==> src/rtl/rollback_sequencer.sv <==
// Rollback sequencer: tracks one IDLE/PENDING/FLUSH machine per hardware thread, arbitrates three
// prioritised rollback sources per thread and issues one registered rollback per cycle round-robin.
module rollback_sequencer #(
    parameter  int THREAD_NUMB  = 8,
    parameter  int FLUSH_CYCLES = 3,
    localparam int IDW          = $clog2(THREAD_NUMB),
    localparam int CW           = $clog2(FLUSH_CYCLES + 1)
) (
    input  logic                     clk,
    input  logic                     reset,

    // Requests are valid-only: a source asserts valid for one cycle with its payload and there
    // is no ready/backpressure; a request the sequencer cannot use is dropped, never stalled.
    input  logic                     wb_rollback_valid,
    input  logic [IDW-1:0]           wb_rollback_thread_id,
    input  logic [31:0]              wb_rollback_pc,
    input  logic [63:0]              wb_scoreboard,

    input  logic                     bc_rollback_enable,
    input  logic [IDW-1:0]           bc_rollback_thread_id,
    input  logic [31:0]              bc_rollback_pc,
    input  logic [63:0]              bc_scoreboard,

    input  logic                     dec_rollback_valid,
    input  logic [IDW-1:0]           dec_rollback_thread_id,
    input  logic [31:0]              dec_rollback_pc,
    input  logic [63:0]              dec_scoreboard,

    output logic                     rb_valid,
    output logic [IDW-1:0]           rb_thread_id,
    output logic [31:0]              rb_pc,
    output logic [63:0]              rb_scoreboard,
    output logic [THREAD_NUMB-1:0]   rb_flush_mask,

    output logic [2*THREAD_NUMB-1:0] dbg_thread_state
);

    typedef enum logic [1:0] {
        ST_IDLE    = 2'd0,
        ST_PENDING = 2'd1,
        ST_FLUSH   = 2'd2
    } thread_state_t;

    thread_state_t  state_q [THREAD_NUMB];
    thread_state_t  state_d [THREAD_NUMB];
    logic [1:0]     src_q   [THREAD_NUMB];
    logic [1:0]     src_d   [THREAD_NUMB];
    logic [31:0]    pc_q    [THREAD_NUMB];
    logic [31:0]    pc_d    [THREAD_NUMB];
    logic [63:0]    sb_q    [THREAD_NUMB];
    logic [63:0]    sb_d    [THREAD_NUMB];
    logic [CW-1:0]  cnt_q   [THREAD_NUMB];
    logic [CW-1:0]  cnt_d   [THREAD_NUMB];

    logic           req_hit [THREAD_NUMB];
    logic [1:0]     req_src [THREAD_NUMB];
    logic [31:0]    req_pc  [THREAD_NUMB];
    logic [63:0]    req_sb  [THREAD_NUMB];

    logic [IDW-1:0] rr_ptr_q;
    logic [IDW-1:0] rr_ptr_d;
    logic [IDW-1:0] cand_idx;
    logic           gnt_found;
    logic [IDW-1:0] gnt_idx;

    // Per-thread request decode; later assignments override earlier ones so the lowest source wins.
    always_comb begin
        for (int t = 0; t < THREAD_NUMB; t++) begin
            req_hit[t] = 1'b0;
            req_src[t] = 2'd3;
            req_pc[t]  = '0;
            req_sb[t]  = '0;
            if (dec_rollback_valid && dec_rollback_thread_id == IDW'(t)) begin
                req_hit[t] = 1'b1;
                req_src[t] = 2'd2;
                req_pc[t]  = dec_rollback_pc;
                req_sb[t]  = dec_scoreboard;
            end
            if (bc_rollback_enable && bc_rollback_thread_id == IDW'(t)) begin
                req_hit[t] = 1'b1;
                req_src[t] = 2'd1;
                req_pc[t]  = bc_rollback_pc;
                req_sb[t]  = bc_scoreboard;
            end
            if (wb_rollback_valid && wb_rollback_thread_id == IDW'(t)) begin
                req_hit[t] = 1'b1;
                req_src[t] = 2'd0;
                req_pc[t]  = wb_rollback_pc;
                req_sb[t]  = wb_scoreboard;
            end
        end
    end

    // Round-robin search starts at the pointer; index arithmetic wraps because THREAD_NUMB is 2^k.
    always_comb begin
        gnt_found = 1'b0;
        gnt_idx   = rr_ptr_q;
        cand_idx  = '0;
        for (int i = 0; i < THREAD_NUMB; i++) begin
            cand_idx = rr_ptr_q + IDW'(i);
            if (!gnt_found && state_q[cand_idx] == ST_PENDING) begin
                gnt_found = 1'b1;
                gnt_idx   = cand_idx;
            end
        end
        rr_ptr_d = gnt_found ? gnt_idx + IDW'(1) : rr_ptr_q;
    end

    always_comb begin
        for (int t = 0; t < THREAD_NUMB; t++) begin
            state_d[t] = state_q[t];
            src_d[t]   = src_q[t];
            pc_d[t]    = pc_q[t];
            sb_d[t]    = sb_q[t];
            cnt_d[t]   = cnt_q[t];
            case (state_q[t])
                ST_IDLE: begin
                    if (req_hit[t]) begin
                        state_d[t] = ST_PENDING;
                        src_d[t]   = req_src[t];
                        pc_d[t]    = req_pc[t];
                        sb_d[t]    = req_sb[t];
                    end
                end
                ST_PENDING: begin
                    // An older source replaces the entry and keeps the thread pending, even in its
                    // grant cycle; the rollback registered this cycle still uses the old entry.
                    if (req_hit[t] && req_src[t] < src_q[t]) begin
                        src_d[t] = req_src[t];
                        pc_d[t]  = req_pc[t];
                        sb_d[t]  = req_sb[t];
                    end else if (gnt_found && gnt_idx == IDW'(t)) begin
                        state_d[t] = ST_FLUSH;
                        cnt_d[t]   = CW'(FLUSH_CYCLES);
                    end
                end
                ST_FLUSH: begin
                    if (cnt_q[t] <= CW'(1)) begin
                        state_d[t] = ST_IDLE;
                        cnt_d[t]   = '0;
                    end else begin
                        cnt_d[t] = cnt_q[t] - CW'(1);
                    end
                end
                default: begin
                    state_d[t] = ST_IDLE;
                    cnt_d[t]   = '0;
                end
            endcase
        end
    end

    always_ff @(posedge clk or posedge reset) begin
        if (reset) begin
            for (int t = 0; t < THREAD_NUMB; t++) begin
                state_q[t] <= ST_IDLE;
                src_q[t]   <= '0;
                pc_q[t]    <= '0;
                sb_q[t]    <= '0;
                cnt_q[t]   <= '0;
            end
            rr_ptr_q <= '0;
        end else begin
            for (int t = 0; t < THREAD_NUMB; t++) begin
                state_q[t] <= state_d[t];
                src_q[t]   <= src_d[t];
                pc_q[t]    <= pc_d[t];
                sb_q[t]    <= sb_d[t];
                cnt_q[t]   <= cnt_d[t];
            end
            rr_ptr_q <= rr_ptr_d;
        end
    end

    // Payload outputs hold their last value when nothing is granted.
    always_ff @(posedge clk or posedge reset) begin
        if (reset) begin
            rb_valid      <= 1'b0;
            rb_thread_id  <= '0;
            rb_pc         <= '0;
            rb_scoreboard <= '0;
        end else begin
            rb_valid <= gnt_found;
            if (gnt_found) begin
                rb_thread_id  <= gnt_idx;
                rb_pc         <= pc_q[gnt_idx];
                rb_scoreboard <= sb_q[gnt_idx];
            end
        end
    end

    always_comb begin
        rb_flush_mask    = '0;
        dbg_thread_state = '0;
        for (int t = 0; t < THREAD_NUMB; t++) begin
            rb_flush_mask[t]          = (state_q[t] == ST_FLUSH);
            dbg_thread_state[2*t +: 2] = state_q[t];
        end
    end

endmodule

==> config.mk <==
export PLATFORM = asap7
export DESIGN_NAME = rollback_sequencer
export DESIGN_NICKNAME = d
export VERILOG_FILES = /design/src/rtl/rollback_sequencer.sv
export SDC_FILE = /design/constraint.sdc
export NUM_CORES = 2
export LEC_CHECK = 0
export BUFFER_PORTS_ARGS = -buffer_cell BUFx4_ASAP7_75t_R
export CORE_ASPECT_RATIO = 0.8
export CORE_MARGIN = 1.5
export CORE_UTILIZATION = 45
export CORNER = BC
export DETAILED_ROUTE_END_ITERATION = 7
export HOLD_SLACK_MARGIN = 12.0
export SYNTH_ARGS = -nofsm -noshare
export SYNTH_HDL_FRONTEND = slang
export SYNTH_SLANG_ARGS = --single-unit
==> constraint.sdc <==
# times in ps, capacitances in fF
create_clock -name clk -period 5070 [get_ports clk]
set_clock_uncertainty 5 [all_clocks]
set_input_delay 0 -clock clk [delete_from_list [all_inputs] [get_ports clk]]
set_output_delay 0 -clock clk [all_outputs]
set_load 1 [all_outputs]
# [Word level (Yosys, flattened, before mapping)]
# Cells that the tools add are included.
[totals] ff_bits=919 latch_bits=0 ramBits=0 mem_bits_ro=0 inputBits=302 output_inout_bits=124 word_cells=578 memories=0
[classes] add_sub_neg=16 mul=0 n_div=0 order_cmp=25 eq_ne=92 shifts=0 mux=285 bitwise_logic=17 reduce_logical=98
[ops] cell="64-bit two-way mux" n=42
[ops] cell="32-bit two-way mux" n=42
[ops] cell="64-bit case mux with 2 select lines" n=8
[ops] cell="32-bit case mux with 2 select lines" n=8
[ops] cell="2-bit two-way mux" n=104
[ops] cell="64-bit binary-select mux with 3-bit select" n=1
[ops] cell="32-bit binary-select mux with 3-bit select" n=1
[ops] cell="2-bit case mux with 3 select lines" n=16
[ops] cell="2-bit != test (second input constant)" n=32
[ops] cell="2-bit binary-select mux with 3-bit select" n=8
[ops] cell="3-bit == test (second input constant)" n=16
[ops] cell="3-bit AND reduction" n=16
[ops] cell="1-bit logical AND" n=47
[ops] cell="1-bit two-way mux" n=40
[ops] cell="4-bit >= comparator (second input constant)" n=9
[ops] cell="3-bit NOT with 4-bit output" n=9
[ops] cell="2-bit by 1-bit == test with 1-bit output (second input constant)" n=16
[ops] cell="2-bit case mux with 2 select lines" n=8
[ops] cell="4-bit AND reduction" n=8
[ops] cell="3-bit by 2-bit == test with 1-bit output (second input constant)" n=8
[ops] cell="3-bit two-way mux" n=7
[ops] cell="2-bit == test (second input constant)" n=8
[ops] cell="2-bit by 1-bit <= comparator with 1-bit output (second input constant)" n=8
[ops] cell="2-bit zero test" n=8
[ops] cell="11 further kinds" n=63

# [Depth between registers and ports, before layout]
[logic_depth] ltp_word=32 mapped_depth=16

# [Worst setup path after synthesis]
# No wires, ideal clock.
[synth_timing] path_type="reg-to-reg" start="register rr_ptr_q[1]" end="register cnt_q[6] in the netlist's numbering" setup_ps=15.1 t_arrival_ps=361.8 setup_slack_ps=4688.1 stages_incl_launch_ff=16 n_path_buf=4 period_less_slack_ps=381.9 cell_sequence="DFFASRHQNx1 INVx1 BUFx2 AND2x2 AO33x2 AO211x2 AND3x1 OA211x2 OA21x2 BUFx3 OR4x1 BUFx3 BUFx6f OR3x1 AO21x1 OAI21x1"
[synth_via] elab_chain_cells=31 word_cells_on_any_way=80 classes_between="7 x add/sub; 10 x eq/ne; 39 x mux; 8 x bitwise; 16 x reduce/logical"
[synth_rtl] element="start: declaration" line_no="60" source="logic [IDW-1:0] rr_ptr_q;"
[synth_rtl] element="start signal: assignment" line_no="171" source="rr_ptr_q <= rr_ptr_d;"
[synth_rtl] element="parallel branches: the longest is 28 deep, another holds 3-bit by 1-bit adder with 3-bit output"
[synth_rtl] element="1-bit logical AND (*)" line_no="132" source="end else if (gnt_found && gnt_idx == IDW'(t)) begin"
[synth_rtl] element="2-bit != test (no line) (*)"
[synth_rtl] element="3-bit AND reduction (no line) (*)"
[synth_rtl] element="end signal: indexed assignment" line_no="169" source="cnt_q[t] <= cnt_d[t];"
[synth_rtl] element="end: declaration" line_no="52" source="logic [CW-1:0] cnt_q [THREAD_NUMB];"
# Every way passes the cells marked *. The select of a mux whose other input is x is not followed.
# A chain may end at the register's enable or synchronous reset.

# [Worst setup path after layout]
[layout_timing] start="register rr_ptr_q[1]" end="register rb_scoreboard[22]"
[layout_via] elab_chain_cells=31 word_cells_on_any_way=80 classes_between="7 x add/sub; 8 x eq/ne; 42 x mux; 9 x bitwise; 14 x reduce/logical"
[layout_rtl] element="parallel branches: the longest is 31 deep, another holds 3-bit by 1-bit adder with 3-bit output"
[layout_rtl] element="end signal: assignment" line_no="187" source="rb_scoreboard <= sb_q[gnt_idx];"
[layout_rtl] element="end: declaration" line_no="32" source="output logic [63:0] rb_scoreboard,"
# Parallel ways; which one is timed is not known. The select of a mux whose other input is x is not followed.

==> impl_metrics.toml <==
[status]
status = "finished, violations left"
violations = "slew limit"

[worst_setup_path]
arrival_ps = 850
cp-end-kind = "flip-flop"
critPathMaxStageDelay_ps = 119
path_delay_family = "simple AND/OR/NAND/NOR gates"
path_buf_inv = 3
crit_fanout = 60
critPathLaunchType = "flip-flop"
crit_path_cell_trace = "INVx1 > OR4x1 > AND5x1 > OR2x2 > AND3x1 > AND3x2 > OAI21x1 > NAND2x2 > BUFx3 > BUFx3 > OA211x2 > AO21x1 > AO221x1"
crit_top_cell = "BUFx3"
critPathKind = "flip-flop to flip-flop"
crit_required_ps = 5124
cp_slowest_cell = "NAND2x2"

[floorplanning]
dieArea_sq_um = 2185
rows = 144
die_w_microns = 51.89
die_y_microns = 42.11
coreArea_sq_um = 1900
pin_count = 426
start_util = 0.4528

[place]
place_area_sq_um = 915.8
dp_slack_ps = 4322
place_congestion = 0.6175
port_buffers = 425
place_hpwl_microns = 18380

[power_and_ir_drop]
power.density_nw_per_um2 = 2224
p_comb_frac = 0.699
ir_worst_vdd_mv = 2.593
total_power_mw = 2.456
power.net_switching_mw = 1.113
leakagePower_nw = 596.9
p_seq_frac = 0.196
p_sw_frac = 0.4530
p_int_mw = 1.343
power_frac_clock = 0.105

[route]
viasPerCell = 9.400
vias = 90870
firstDrtPassIters = 5
post_drt_wl_per_cell_microns = 3.946
drt_iter0_markers = 4290
drtAntennaViolNets = 0
drt-total-wl_microns = 38140
drc = 0

[timing]
clock.fmax_ghz = 1.257
timing.final.ws_setup_ps = 4274
max_slew_margin = -0.07932
setup_viol = 0
finalMaxSlewViolations = 27
hold_ws_ps = 13.34
rsz0062_at_grt = "false"
tightest_slew_ps = 345.4
finalHoldViolations = 0
fin_setup_tns_ps = 0
period_share = 0.1569
period_needed_ps = 795.5

[clocking]
clock_sinks = 919
cts_setup_buffers = 0
cts_made_buffers = 50
insertion_delay_ps = 81
clk_path_buf_depth = 3
cts_max_level = 2
clockRootBuffer = "BUFx16f"
cts_tree = "done"
cts.reportedPaths.clkPinSlew_ps = 14

[synth]
synthCells = 6248
synth-seq-cells = 919
syn_avg_cell_area_sq_um = 0.1377
synth_area_leaders = "DFFASRHQNx1 40%, AO221x1 14%, OA211x2 10%"
syn_area_sq_um = 860.3
synth_top_area_frac = 0.4049
ys_types = 45
ys.flop_type = "DFFASRHQNx1"
synth_area_leader_cell = "DFFASRHQNx1"
ys_seq_area_frac = 0.4049
synthArstFlopShare = 1.000
ys_warn_count = 1

[finish]
fill_cells = 10290
drive_gt1_frac = 0.4311
multiInputGateArea_sq_um = 427.9
fin_area_sq_um = 1104
ff_latch_area_sq_um = 348.4
num_antenna_cells = 0
layout.nets = 9571
syn_to_final_growth_pct = 28.37

[grt]
grt_pass1_wl_microns = 50450
grt_use_total = 0.1944
grt_pass1_vias = 72490
grt_max_degree = 110
grt-ovfl-total = 0

[job]
max_cap_violations = 0

[worst_hold_path]
hold_path_class = "primary input to flip-flop"
## power groups by stage
stage	registers, mW	logic, mW	clock network, mW
2_1_floorplan	0.488	1.27	0
3_3_place_gp	0.485	1.57	0
3_5_place_dp	0.486	1.58	0
4_1_cts	0.481	1.64	0.255
5_1_grt	0.486	1.74	0.263
6_report	0.482	1.72	0.258
## kinds of logic (layout without fill, tap and decap cells)
logic type	Yosys count	after routing	synth area share
flops	919	919	0.4049
compound gates	3133	3133	0.4203
xor+xnor	7	7	0.001305
other cells	1	919	0.00005084
buf+inv	1477	3616	0.09921
simple gates	711	711	0.07419
## flip-flops by register name (all words and copies together) (netlist names), 3 cells and up
register,cells
dbg_thread_state,16
rb_scoreboard,64
sb_q,512
cnt_q,16
rb_thread_id,3
src_q,16
rb_pc,32
pc_q,256
rr_ptr_q,3
## Yosys cell counts, types with 2 or more instances
library cell and instances:
OAI21x1 45, AOI211x1 22, AND2x2 37, BUFx6f 3
OA31x2 2, OR4x1 17, OAI22x1 45, AO33x2 27
AO211x2 2, BUFx4f 2, INVx2 7, AND3x1 84
BUFx3 19, AND3x2 2, NAND3x1 4, OA22x2 3
AO22x1 19, NAND2x1 169, OR3x1 131, OR2x2 9
DFFASRHQNx1 919, AO21x1 989, BUFx2 662, INVx3 2
AOI21x1 42, NOR3x1 7, XNOR2x2 6, INVx1 782
AND4x1 21, AO221x1 853, AO32x1 44, OA211x2 748
OA21x2 289, NOR2x1 224
## worst paths after layout
kind | start | to | slack [ps] | cells after the start
min in group asynchronous | reset | sb_q[149] | 13 | 9
setup reg to reg | rr_ptr_q[1] | rb_scoreboard[22] | 4274 | 13
hold reg to reg | cnt_q[5] | cnt_q[5] | 33 | 1
setup / recovery | rr_ptr_q[1] | rb_scoreboard[22] | 4274 | 13
hold / removal | wb_scoreboard[0] | sb_q[256] | 13 | 7
max in group asynchronous | reset | dbg_thread_state[1] | 4670 | 12
## tightest hold or removal path, stage by stage
cell and delay, ps:
BUFx2 11, BUFx2 13, BUFx2 13, BUFx4 17, BUFx2 19, OA211x2 23, AO21x1 13
## cell usage in the layout (no fill, tap or decap), drive strengths merged, types with 3 or more instances in the layout
| cell type | count |
|---|---|
| OA211 | 748 |
| OA21 | 289 |
| AOI211 | 22 |
| DFFASRHQN | 919 |
| OAI21 | 45 |
| NAND2 | 170 |
| OR4 | 17 |
| BUF | 2815 |
| AND4 | 22 |
| OA22 | 3 |
| XNOR2 | 6 |
| NOR2 | 225 |
| AO221 | 853 |
| OR3 | 132 |
| TIEHI | 919 |
| INV | 800 |
| NOR3 | 7 |
| OAI22 | 45 |
| AND3 | 86 |
| AO22 | 19 |
| AO32 | 44 |
| AND2 | 38 |
| AOI21 | 42 |
| AO33 | 27 |
| OR2 | 9 |
| NAND3 | 4 |
| AO21 | 989 |
## what timing repair did
| item | in CTS | in global routing |
|---|---|---|
| hold buffers | 1495 | 716 |
| endpoints found under the hold margin | 920 | 540 |
| resized for setup | 0 | 0 |
## routing by layer
| layer | track usage | vias up | wire length (microns) |
|---|---|---|---|
| M1 | - | 28590 | - |
| M6 | 0.003721 | 5 | 155 |
| M4 | 0.09798 | 1894 | 8585 |
| M2 | 0.4383 | 48020 | 10650 |
| M3 | 0.3696 | 12250 | 16910 |
| M5 | 0.05114 | 111 | 1835 |
| M7 | 0.0002035 | - | 6 |
## per-stage QoR
| stage | util | cells |
|---|---|---|
| 2_1_floorplan | - | 7166 |
| 3_3_place_gp | 0.4817 | 7363 |
| 3_5_place_dp | 0.4820 | 7365 |
| 4_1_cts | 0.5534 | 8948 |
| 5_1_grt | 0.5812 | 9666 |
| 6_report | 0.5812 | 9666 |
## area by class of cell
class                           count  share of cell area
Sequential cell                   919              0.3154
Tap cell                          361            0.009532
Clock buffer                       78             0.02331
Tie cell                          919             0.03640
Clock inverter                     10           0.0009769
Inverter                          791             0.03155
Timing Repair Buffer             2737              0.1954
Multi-Input combinational cell   3851              0.3874
Note: power is estimated with default switching activity, not from simulation.
